File: config.mk
export PLATFORM = ihp-sg13g2
export DESIGN_NAME = hamming_dec_arbiter
export DESIGN_NICKNAME = d
export VERILOG_FILES = /design/src/rtl/hamming_dec_arbiter.sv
export SDC_FILE = /design/constraint.sdc
export NUM_CORES = 1
export LEC_CHECK = 0
export ABC_CLOCK_PERIOD_IN_PS = 2700
export BUFFER_PORTS_ARGS = -buffer_cell sg13g2_buf_2
export CORE_UTILIZATION = 33
export CTS_BUF_LIST = sg13g2_buf_4
export DETAILED_ROUTE_END_ITERATION = 16
export PLACE_DENSITY = 0.58
export SLEW_MARGIN = 0
export SYNTH_ARGS = -nofsm -noshare
export SYNTH_HDL_FRONTEND = slang
export SYNTH_SLANG_ARGS = --single-unit
export TNS_END_PERCENT = 100
File: constraint.sdc
create_clock -name clk -period 2.7 [get_ports clk]
set_input_delay 0.135 -clock clk [delete_from_list [all_inputs] [get_ports clk]]
set_output_delay 0.135 -clock clk [all_outputs]
set_load 0.05 [all_outputs]
File: src/rtl/hamming_dec_arbiter.sv
// rtl/hamming_dec_arbiter.sv - two-channel round-robin arbiter sharing one Hamming(15,11) SEC decoder
// Registered output stage with valid/ready backpressure and saturating per-channel correction counters.
module hamming_dec_arbiter #(
  parameter int CNT_W = 16
) (
  input  logic             clk,
  input  logic             rst_n,
  input  logic             in0_valid,
  output logic             in0_ready,
  input  logic [14:0]      in0_code,
  input  logic             in1_valid,
  output logic             in1_ready,
  input  logic [14:0]      in1_code,
  output logic             out_valid,
  input  logic             out_ready,
  output logic [10:0]      out_data,
  output logic             out_src,
  output logic             out_corr,
  output logic [3:0]       out_syn,
  input  logic             cnt_clr,
  output logic [CNT_W-1:0] cnt0,
  output logic [CNT_W-1:0] cnt1
);

  localparam logic [CNT_W-1:0] CNT_MAX = '1;

  logic        ptr;
  logic        slot_free;
  logic        grant;
  logic        accept;
  logic [14:0] sel_code;
  logic [14:0] fixed;
  logic [3:0]  syn;
  logic        corr;
  logic [10:0] data;

  assign slot_free = !out_valid || out_ready;

  // Pointer only breaks ties; a lone requester always wins.
  assign grant     = (in0_valid && in1_valid) ? ptr : in1_valid;
  assign in0_ready = slot_free && in0_valid && !grant;
  assign in1_ready = slot_free && in1_valid && grant;
  assign accept    = in0_ready || in1_ready;

  assign sel_code = grant ? in1_code : in0_code;

  // Each mask selects the code indices whose position (index+1) has syndrome bit i set.
  assign syn[0] = ^(sel_code & 15'h5555);
  assign syn[1] = ^(sel_code & 15'h6666);
  assign syn[2] = ^(sel_code & 15'h7878);
  assign syn[3] = ^(sel_code & 15'h7F80);

  assign corr  = (syn != 4'd0);
  assign fixed = corr ? (sel_code ^ (15'd1 << (syn - 4'd1))) : sel_code;
  assign data  = {fixed[14:8], fixed[6:4], fixed[2]};

  always_ff @(posedge clk or negedge rst_n) begin
    if (!rst_n) begin
      out_valid <= 1'b0;
      out_data  <= '0;
      out_src   <= 1'b0;
      out_corr  <= 1'b0;
      out_syn   <= '0;
      ptr       <= 1'b0;
    end else if (accept) begin
      out_valid <= 1'b1;
      out_data  <= data;
      out_src   <= grant;
      out_corr  <= corr;
      out_syn   <= syn;
      ptr       <= !grant;
    end else if (out_ready) begin
      out_valid <= 1'b0;
    end
  end

  always_ff @(posedge clk or negedge rst_n) begin
    if (!rst_n) begin
      cnt0 <= '0;
      cnt1 <= '0;
    end else if (cnt_clr) begin
      cnt0 <= '0;
      cnt1 <= '0;
    end else if (accept && corr) begin
      if (!grant && cnt0 != CNT_MAX) cnt0 <= cnt0 + 1'b1;
      if (grant && cnt1 != CNT_MAX)  cnt1 <= cnt1 + 1'b1;
    end
  end

endmodule

=== After elaboration in Yosys (flattened, before gate mapping) ===
Index checks and enable logic that the tools add are counted.

* Register bits: 51
* Input port bits: 36
* Output and inout bits: 52
* Logic and storage cells: 49

* Add/sub/neg operators: 3
* Equal/unequal tests: 2
* Shift-type cells: 1
* Mux-type cells: 11
* Bitwise gates (word level): 1
* Reduce and logical (&&, ||, !) cells: 23

{| class="wikitable"
|+ Operator list
! cell !! number
|-
| 16-bit 2-to-1 mux || 6
|-
| 15-bit parity || 4
|-
| 16-bit by 1-bit adder with 16-bit output (second input constant) || 2
|-
| 16-bit != test (second input constant) || 2
|-
| 15-bit 2-to-1 mux || 2
|-
| 1-bit by 4-bit left shift with 15-bit output (first input constant) || 1
|-
| 15-bit XOR || 1
|-
| 1-bit logical AND || 8
|-
| 2-bit nonzero test || 4
|-
| 2-bit AND reduction || 2
|-
| 4-bit nonzero test || 1
|-
| 4-bit by 1-bit subtractor with 4-bit output (second input constant) || 1
|-
| 1-bit 2-to-1 mux || 3
|-
| 1-bit zero test || 2
|-
| 1-bit logical OR || 2
|}

=== Depth between registers and ports, before layout ===
Gate-level depths: netlist of run 1.

* Depth after elaboration: 8
* Depth in mapped cells: 13

=== Worst setup path before layout of run 1 ===
No wires, ideal clock.

* Kind: reg2reg
* Start: register cnt1[1]
* End: register cnt1[12]
* Library setup time: 0.122 ns
* Data arrival time: 1.444 ns
* Path slack: 1.134 ns
* Stages on the path, launching flop included: 9
* Period minus slack after synthesis: 1.566 ns
* Path through: dfrbpq_1 -> and4_1 -> and3_2 -> and4_1 -> buf_2 -> nand3_1 -> buf_1 -> nor4_2 -> mux2_1

* Longest elaborated chain between the ends: 4

{| class="wikitable"
|+ RTL lines
! item !! line !! source
|-
| from (decl) || 22 || <nowiki>output logic [CNT_W-1:0] cnt1</nowiki>
|-
| from (signal assigned) || 86 || <nowiki>if (grant && cnt1 != CNT_MAX) cnt1 <= cnt1 + 1'b1;</nowiki>
|-
| 16-bit by 1-bit adder with 16-bit output / 16-bit != test (equally long branches) || 86 ||
|-
| 16-bit 2-to-1 mux / 1-bit logical AND (equally long branches) || 86 ||
|-
| 16-bit 2-to-1 mux / 2-bit nonzero test (equally long branches) || -- ||
|-
| 16-bit 2-to-1 mux / 2-bit AND reduction (equally long branches) || -- ||
|}

Parallel ways exist; a longest one is shown, timed or not. The select of a mux whose other input is x is not followed.
A chain may end at the register's enable or synchronous reset.

=== Worst setup path in the final report of run 1 ===
* Start: register ptr
* End: register cnt0[11]

* Longest elaborated chain between the ends: 7

{| class="wikitable"
|+ RTL lines
! item !! line !! source
|-
| from (decl) || 27 || <nowiki>logic ptr;</nowiki>
|-
| from (signal assigned) || 71 || <nowiki>ptr <= !grant;</nowiki>
|-
| 1-bit 2-to-1 mux (*) || 40 || <nowiki>assign grant = (in0_valid && in1_valid) ? ptr : in1_valid;</nowiki>
|-
| 15-bit 2-to-1 mux / 1-bit zero test (equally long branches) || 45, 41, 85 ||
|-
| 15-bit parity (tied with other cells) || 48 || <nowiki>assign syn[0] = ^(sel_code & 15'h5555);</nowiki>
|-
| 4-bit nonzero test / 1-bit logical OR (equally long branches) || 53, 43 ||
|-
| 1-bit logical AND || 84 || <nowiki>end else if (accept && corr) begin</nowiki>
|-
| 2-bit nonzero test (no source line) || -- ||
|-
| 2-bit AND reduction (no source line) (*) || -- ||
|-
| to (signal assigned) || 85 || <nowiki>if (!grant && cnt0 != CNT_MAX) cnt0 <= cnt0 + 1'b1;</nowiki>
|-
| to (decl) || 21 || <nowiki>output logic [CNT_W-1:0] cnt0,</nowiki>
|}

Every way passes the cells marked *; elsewhere a longest branch is shown, timed or not.

==> key figures, run 1 <==
Floorplan
  – Initial Utilization: approximately 34%
  – CORE AREA: 19700 sq um
  – Die Span X: between 150 and 200 um
  – # rows: 37
  – DIE HEIGHT: 177 um
  – Well tap count: 0
  – Die area: roughly 31000 sq um
  – I/O Pins: between 80 and 90

Route
  – DR pass1 iterations: 4
  – Vias per cell: a little under 6
  – Routed length on Metal2: around 7000 um
  – Remaining DRCs: 0
  – WL per Instance: approximately 27 um
  – Total wire length: between 10000 and 15000 um
  – WL Metal4: 53 um
  – Metal3 routed WL: between 6000 and 7000 um
  – Via count: 2941
  – Initial DRC count: 79
  – DRT antenna net count: 0

CTS
  – Post-CTS setup buffers: 0
  – TritonCTS Buffers: 9
  – Clock Path Buffers: 2
  – Hold_buf cts: 0
  – CTS tree: built
  – Quantity of gates resized following cts: 0
  – CTS root buffer: buf_4
  – Register clock-pin slew on the reported worst setup and hold paths: 50 ps
  – H-tree Lvls: 3
  – Latest clock arrival within the worst-skew pair: ~240 ps
  – Clk sinks: roughly 50

Critical path
  – R2R Path Start: ptr$_DFFE_PN0P_
  – Reg-to-reg slack, setup: slightly above 500 ps
  – Reg-to-Reg End: cnt0[11]$_DFFE_PN0P_
  – Critical path peak fanout: 8
  – Critical path class: flip-flop to flip-flop
  – CP Capture Type: flip-flop
  – Arr. time, crit path: between 2000 and 2500 ps
  – Critical path startpoint category: flip-flop
  – Cells on worst reg2reg path: 10
  – CP Data Required Time: about 2800 ps

Yosys
  – Sequential area share after synthesis: 37.7%
  – Largest family of logic cells by synthesized area: simple AND/OR/NAND/NOR gates
  – Synth Area per Inst: 16.9 sq um
  – FF+latch count, synth: just over 50
  – Yosys cell types: 34
  – Mapped Cells: a little under 400
  – Compound-Gate Fraction of Synth Area: 10.9%
  – Post-synthesis xor/xnor area fraction: approximately an eighth
  – Yosys warnings: 1
  – Syn nets: between 400 and 500
  – Post-synthesis simple-gate area fraction: around 22%
  – Mux cell area share after synthesis: 9.09%
  – Mapped Area: 6630 sq um

Place
  – Post-DP Area: between 7000 and 8000 sq um
  – Dpl hpwl: 11000 um
  – IO Port Bufs: between 80 and 90
  – Final GP Congestion: 0.552

STA
  – Setup violations, final: 0
  – Pins over their fanout limit: 0
  – Min Tclk post-route: between 2000 and 2500 ps
  – Fmax: approximately 460 MHz
  – Worst slew pin tran: between 400 and 500 ps
  – RSZ-0062 raised after global routing: false
  – Max-slew headroom: around 80%
  – Final slew viol count: 0
  – Clock Skews: just under 10 ps
  – Final Hold Fails: 0
  – Final period util: between 80% and 90%
  – Fin Setup TNS: 0 ps

Finish
  – # fillers: around 1300
  – Antenna Cells: 0
  – Final Instance Area: about 7400 sq um
  – Ratio of cells with drive above 1 in the final layout: between 20% and 30%
  – Area Overhead vs Synth: 11.3%
  – Final net count: ~530

Run status
  – Status: finished clean

Global route
  – GR Util Metal2: between 10% and 20%
  – Largest net degree at the start of global routing: 9
  – Initial antenna violation count: 0
  – Metal3 Use GR: roughly 9.9%
  – Vias in the first global route: 3242
  – Metal4 layer usage reported by global route: 0%
  – Gr busiest metal: Metal2
  – Total grt overflow: 0
  – First-pass GRT wire length: 21500 um
  – Gr usage total: under 10%

Power and ir drop
  – Clock share of power: 14.9%
  – Int Pwr: roughly 0.0015 W
  – Gate power share: roughly 28%
  – Seq pwr share: a little under three fifths
  – Switching fraction of total power: approximately 28%
  – Sw Pwr: between 0.0005 and 0.0006 W
  – Cell area power density: about 280 nW/um^2
  – Peak VDD IR: 2.51 mV
  – Cell leakage power: between 800 and 900 nW

Worst hold path
  – HP Class: primary input to async pin

Run
  – Max cap viols: 0
## power by group through the flow
stage	Combinational (W)	Clock [W]	Sequential (W)
4_1_cts	0.000580	0.000322	0.00116
6_report	0.000576	0.000305	0.00116
5_1_grt	0.000627	0.000353	0.00117
3_3_place_gp	0.000571	0	0.00118
2_1_floorplan	0.000338	0	0.00130
3_5_place_dp	0.000579	0	0.00118
## cells by family after synthesis
group / Yosys count
simple gates: 143
compound gates: 68
xor+xnor: 55
flops: 51
buf+inv: 43
mux: 33
## sequential cells by signal, summed over array words and instances (netlist names)
name and flops:
cnt0 16, cnt1 16, out_data 11, out_syn 4
out_corr 1, out_src 1, out_valid 1, ptr 1
## how the worst max path moves through the flow
stage | from | slack [ps] | end
floorplan | cnt1[1]$_DFFE_PN0P_ | 1130 | cnt1[12]$_DFFE_PN0P_
global placement | in0_valid | 560 | cnt0[10]$_DFFE_PN0P_
detailed placement | in0_valid | 480 | cnt0[11]$_DFFE_PN0P_
CTS | ptr$_DFFE_PN0P_ | 500 | cnt0[11]$_DFFE_PN0P_
global route | ptr$_DFFE_PN0P_ | 280 | cnt0[11]$_DFFE_PN0P_
finish | ptr$_DFFE_PN0P_ | 500 | cnt0[11]$_DFFE_PN0P_
## placed cells by master (no fill, tap or decap), types with 3 or more instances in the layout
| master | n |
|---|---|
| nor2_1 | 21 |
| mux2_1 | 31 |
| nor3_2 | 9 |
| xnor2_1 | 45 |
| nor3_1 | 3 |
| a21oi_2 | 14 |
| buf_2 | 88 |
| and2_1 | 5 |
| nor2b_1 | 10 |
| nand2_1 | 24 |
| or3_1 | 17 |
| a22oi_1 | 12 |
| nor4_2 | 3 |
| xor2_1 | 10 |
| nand4_1 | 13 |
| nand3b_1 | 9 |
| dfrbpq_1 | 51 |
| buf_4 | 9 |
| buf_1 | 35 |
| o21ai_1 | 38 |
| nand3_1 | 20 |
| inv_1 | 18 |
## layout make-up
cell class / instances / area [sq um] / area share, %
clock buffers: 9 / 131 / 1.77
flip-flops and latches: 51 / 2500 / 33.9
multi-input cells: 299 / 3590 / 48.7
clock inverters: 5 / 27.2 / 0.369
repair buffers: 123 / 1050 / 14.3
inverters: 14 / 78.0 / 1.06
## critical path, cell delays in order, from the launching register on
cell and delay (ps):
dfrbpq_1 200, o21ai_1 380, buf_1 270, mux2_1 210, nand3b_1 130, a22oi_1 160
buf_2 160, buf_1 200, buf_1 170, o21ai_1 110, a21oi_2 60
## metrics by stage
step           power (W)  hold WS [ps]  util (%)  instances  setup WS, ps
2_1_floorplan    0.00164           232         -        393          1130
3_3_place_gp     0.00175           270      36.6        487           556
3_5_place_dp     0.00176           277      36.6        487           480
4_1_cts          0.00206           107      37.4        501           495
5_1_grt          0.00215          87.6      37.4        501           276
6_report         0.00204           121      37.4        501           504
## routing by layer
layer | share of wire (%) | vias up
Metal1 | - | 1623
Metal2 | 52 | 1300
Metal3 | 47 | 18
Metal4 | 0.40 | 0
Metal5 | 0 | -
## synth_stat cells, drive strengths merged
cell,n,share of area [%]
a21o,2,0.38
a21oi,16,3.3
a22oi,12,2.0
and2,5,0.68
and3,1,0.19
and4,2,0.44
buf,29,7.0
dfrbpq,51,38
inv,14,1.2
mux2,33,9.1
nand2,24,2.6
nand2b,2,0.36
nand3,20,2.7
nand3b,9,1.7
nand4,13,2.1
nor2,23,2.6
nor2b,12,1.8
nor3,12,2.6
nor4,3,0.99
o21ai,38,5.2
or3,17,3.3
xnor2,45,9.9
xor2,10,2.2
Note: power is estimated with default switching activity, not from simulation.
==> inputs of run 2 (changes only) <==
--- a/config.mk
+++ b/config.mk
@@ -5,12 +5,12 @@
 export SDC_FILE = /design/constraint.sdc
 export NUM_CORES = 1
 export LEC_CHECK = 0
-export ABC_CLOCK_PERIOD_IN_PS = 2700
+export ABC_CLOCK_PERIOD_IN_PS = 1850
 export BUFFER_PORTS_ARGS = -buffer_cell sg13g2_buf_2
 export CORE_UTILIZATION = 33
 export CTS_BUF_LIST = sg13g2_buf_4
 export DETAILED_ROUTE_END_ITERATION = 16
-export PLACE_DENSITY = 0.58
+export PLACE_DENSITY = 0.6
 export SLEW_MARGIN = 0
 export SYNTH_ARGS = -nofsm -noshare
 export SYNTH_HDL_FRONTEND = slang
==> constraint.sdc (replaced) <==
create_clock -name clk -period 1.85 [get_ports clk]
set_input_delay 0.0925 -clock clk [delete_from_list [all_inputs] [get_ports clk]]
set_output_delay 0.0925 -clock clk [all_outputs]
set_load 0.05 [all_outputs]
==> key figures, run 2 (synthesis gave the netlist of run 1 again) <==
Finish
  – Final Instance Area: 7500 sq um (was 7380 sq um)
  – Multi-input gate area: 3590 sq um (unchanged)
  – # fillers: 1272 (was 1277)
  – Most frequent cells in the layout: 92 x buf_2, 51 x dfrbpq_1, 45 x xnor2_1 (was 88 x buf_2, 51 x dfrbpq_1, 45 x xnor2_1)
  – Area Overhead vs Synth: 13.1% (was 11.3%)
  – Final net count: 545 (was 534)
  – Most common cell after layout, fill and taps aside: buf_2 (unchanged)
  – Largest registers: cnt0 x16, cnt1 x16, out_data x11 (unchanged)
  – Antenna Cells: 0 (unchanged)
  – Ratio of cells with drive above 1 in the final layout: 27.0% (was 26.3%)
  – FF+latch area: 2500 sq um (unchanged)
  – Final Util: 38.0% (was 37.4%)

Power and ir drop
  – Cell area power density: 400 nW/um^2 (was 277 nW/um^2)
  – Peak VDD IR: 5.32 mV (was 2.51 mV)
  – Cell leakage power: 801 nW (was 803 nW)

CTS
  – CTS root buffer: buf_4 (unchanged)
  – Register clock-pin slew on the reported worst setup and hold paths: 50 ps (about the same)
  – Hold_buf cts: 0 (unchanged)
  – Post-CTS setup buffers: 0 (unchanged)
  – CTS tree: built (unchanged)
  – Quantity of gates resized following cts: 0 (unchanged)
  – Clock Path Buffers: 2 (unchanged)
  – TritonCTS Buffers: 9 (unchanged)
  – Latest clock arrival within the worst-skew pair: 230 ps (was 240 ps)
  – H-tree Lvls: 3 (unchanged)
  – Clk sinks: 51 (unchanged)

Route
  – WL per Instance: 26.7 um (about the same)
  – Via count: 3081 (was 2941)
  – DR pass1 iterations: 4 (unchanged)
  – Initial DRC count: 177 (was 79)
  – Total wire length: 13700 um (was 13400 um)
  – DRT antenna net count: 0 (unchanged)
  – Remaining DRCs: 0 (unchanged)
  – Vias per cell: 6.02 (was 5.87)

Floorplan
  – Die area: 31200 sq um (unchanged)
  – I/O Pins: 88 (unchanged)
  – Die Span X: 177 um (unchanged)
  – DIE HEIGHT: 177 um (unchanged)
  – Initial Utilization: 33.6% (unchanged)
  – Well tap count: 0 (unchanged)
  – # rows: 37 (unchanged)
  – CORE AREA: 19700 sq um (unchanged)

STA
  – Setup ws final: 195 ps (was 504 ps)
  – Worst slew pin tran: 285 ps (was 462 ps)
  – Setup violations, final: 0 (unchanged)
  – Fmax: 604 MHz (was 455 MHz)
  – Min Tclk post-route: 1650 ps (was 2200 ps)
  – Clock Skews: 5.31 ps (was 9.65 ps)
  – Final slew viol count: 0 (unchanged)
  – RSZ-0062 raised after global routing: false (unchanged)
  – Final period util: 89.4% (was 81.3%)
  – Fin Setup TNS: 0 ps (unchanged)
  – Pins over their fanout limit: 0 (unchanged)
  – Final Hold Fails: 0 (unchanged)
  – Max-slew headroom: 88.6% (was 81.6%)

Global route
  – Vias in the first global route: 3240 (was 3242)
  – Gr usage total: 5.88% (was 6.00%)
  – Largest net degree at the start of global routing: 9 (unchanged)
  – Total grt overflow: 0 (unchanged)
  – Initial antenna violation count: 0 (unchanged)
  – First-pass GRT wire length: 20900 um (was 21500 um)

Critical path
  – CP Data Required Time: 1960 ps (was 2810 ps)
  – Critical path startpoint category: flip-flop (unchanged)
  – Arr. time, crit path: 1770 ps (was 2310 ps)
  – Critical path class: flip-flop to flip-flop (unchanged)
  – Critical path peak fanout: 8 (unchanged)
  – CP max-delay cell: dfrbpq_1 (was o21ai_1)
  – CP cell instances: o21ai_1 > buf_2 > buf_8 > mux2_1 > nand3b_1 > a22oi_1 > buf_2 > buf_1 > nor3_2 > mux2_1 (was o21ai_1 > buf_1 > mux2_1 > nand3b_1 > a22oi_1 > buf_2 > buf_1 > buf_1 > o21ai_1 > a21oi_2)
  – Crit path largest cell delay: 200 ps (was 380 ps)
  – CP Capture Type: flip-flop (unchanged)

Place
  – Pre-CTS WS: 63.0 ps (was 480 ps)
  – Post-DP Area: 7320 sq um (was 7220 sq um)
  – IO Port Bufs: 87 (unchanged)
  – Dpl hpwl: 11300 um (was 11000 um)
  – Final GP Congestion: 0.567 (was 0.552)

Run status
  – Status: finished clean (unchanged)

Run
  – Max cap viols: 0 (unchanged)

Worst hold path
  – HP Class: primary input to flip-flop (was primary input to async pin)
-- run 2: cell count changes in the layout (fill, tap and decap cells not counted) --
cell   change
buf_2      +4
buf_1      +5
buf_8      +2
-- run 2: through the flow --
stage	hold WS (ps)	cells	power (W)
6_report	97.4	512	0.00300
3_3_place_gp	275	495	0.00257
2_1_floorplan	190	393	0.00239
3_5_place_dp	276	495	0.00259
5_1_grt	76.9	512	0.00314
4_1_cts	72.9	509	0.00303
-- run 2: layout make-up --
cell class | instances | share of cell area (%)
multi-input combinational | 299 | 47.9
sequential | 51 | 33.3
timing repair buffer | 134 | 15.6
clock buffer | 9 | 1.74
inverter | 14 | 1.04
clock inverter | 5 | 0.363
-- run 2: power by group --
| group | internal, W | switching, W | total [W] |
|---|---|---|---|
| Sequential | 0.00164 | 0.0000513 | 0.00169 |
| Combinational | 0.000319 | 0.000546 | 0.000865 |
| Clock | 0.000188 | 0.000249 | 0.000438 |
-- run 2: path summary, 6_finish.rpt --
kind,from,slack [ps],to,cells after the start
worst max-delay path,ptr$_DFFE_PN0P_,200,cnt1[3]$_DFFE_PN0P_,10
worst min-delay path,in1_valid,100,ptr$_DFFE_PN0P_,4
worst max register to register,ptr$_DFFE_PN0P_,200,cnt1[3]$_DFFE_PN0P_,10
worst min register to register,out_syn[1]$_DFFE_PN0P_,290,out_syn[1]$_DFFE_PN0P_,2
max in group asynchronous,rst_n,1210,ptr$_DFFE_PN0P_,3
min in group asynchronous,rst_n,110,out_syn[2]$_DFFE_PN0P_,1
-- run 2: worst max-delay path: cells and delay by family (launching register included) --
family,cells,cell delay [ps]
and+or+nand+nor,2,220
AOI/OAI and AO/OA,2,240
buffers and inverters,4,550
muxes,2,310
DFF,1,200
-- run 2: per-layer routing --
layer   vias to the layer above  wire, um  GRT usage [%]
Metal1                     1643         -              -
Metal2                     1383      6730           13.4
Metal3                       53      6660           10.3
Metal4                        2       284         0.0724
Metal5                        -         7              0
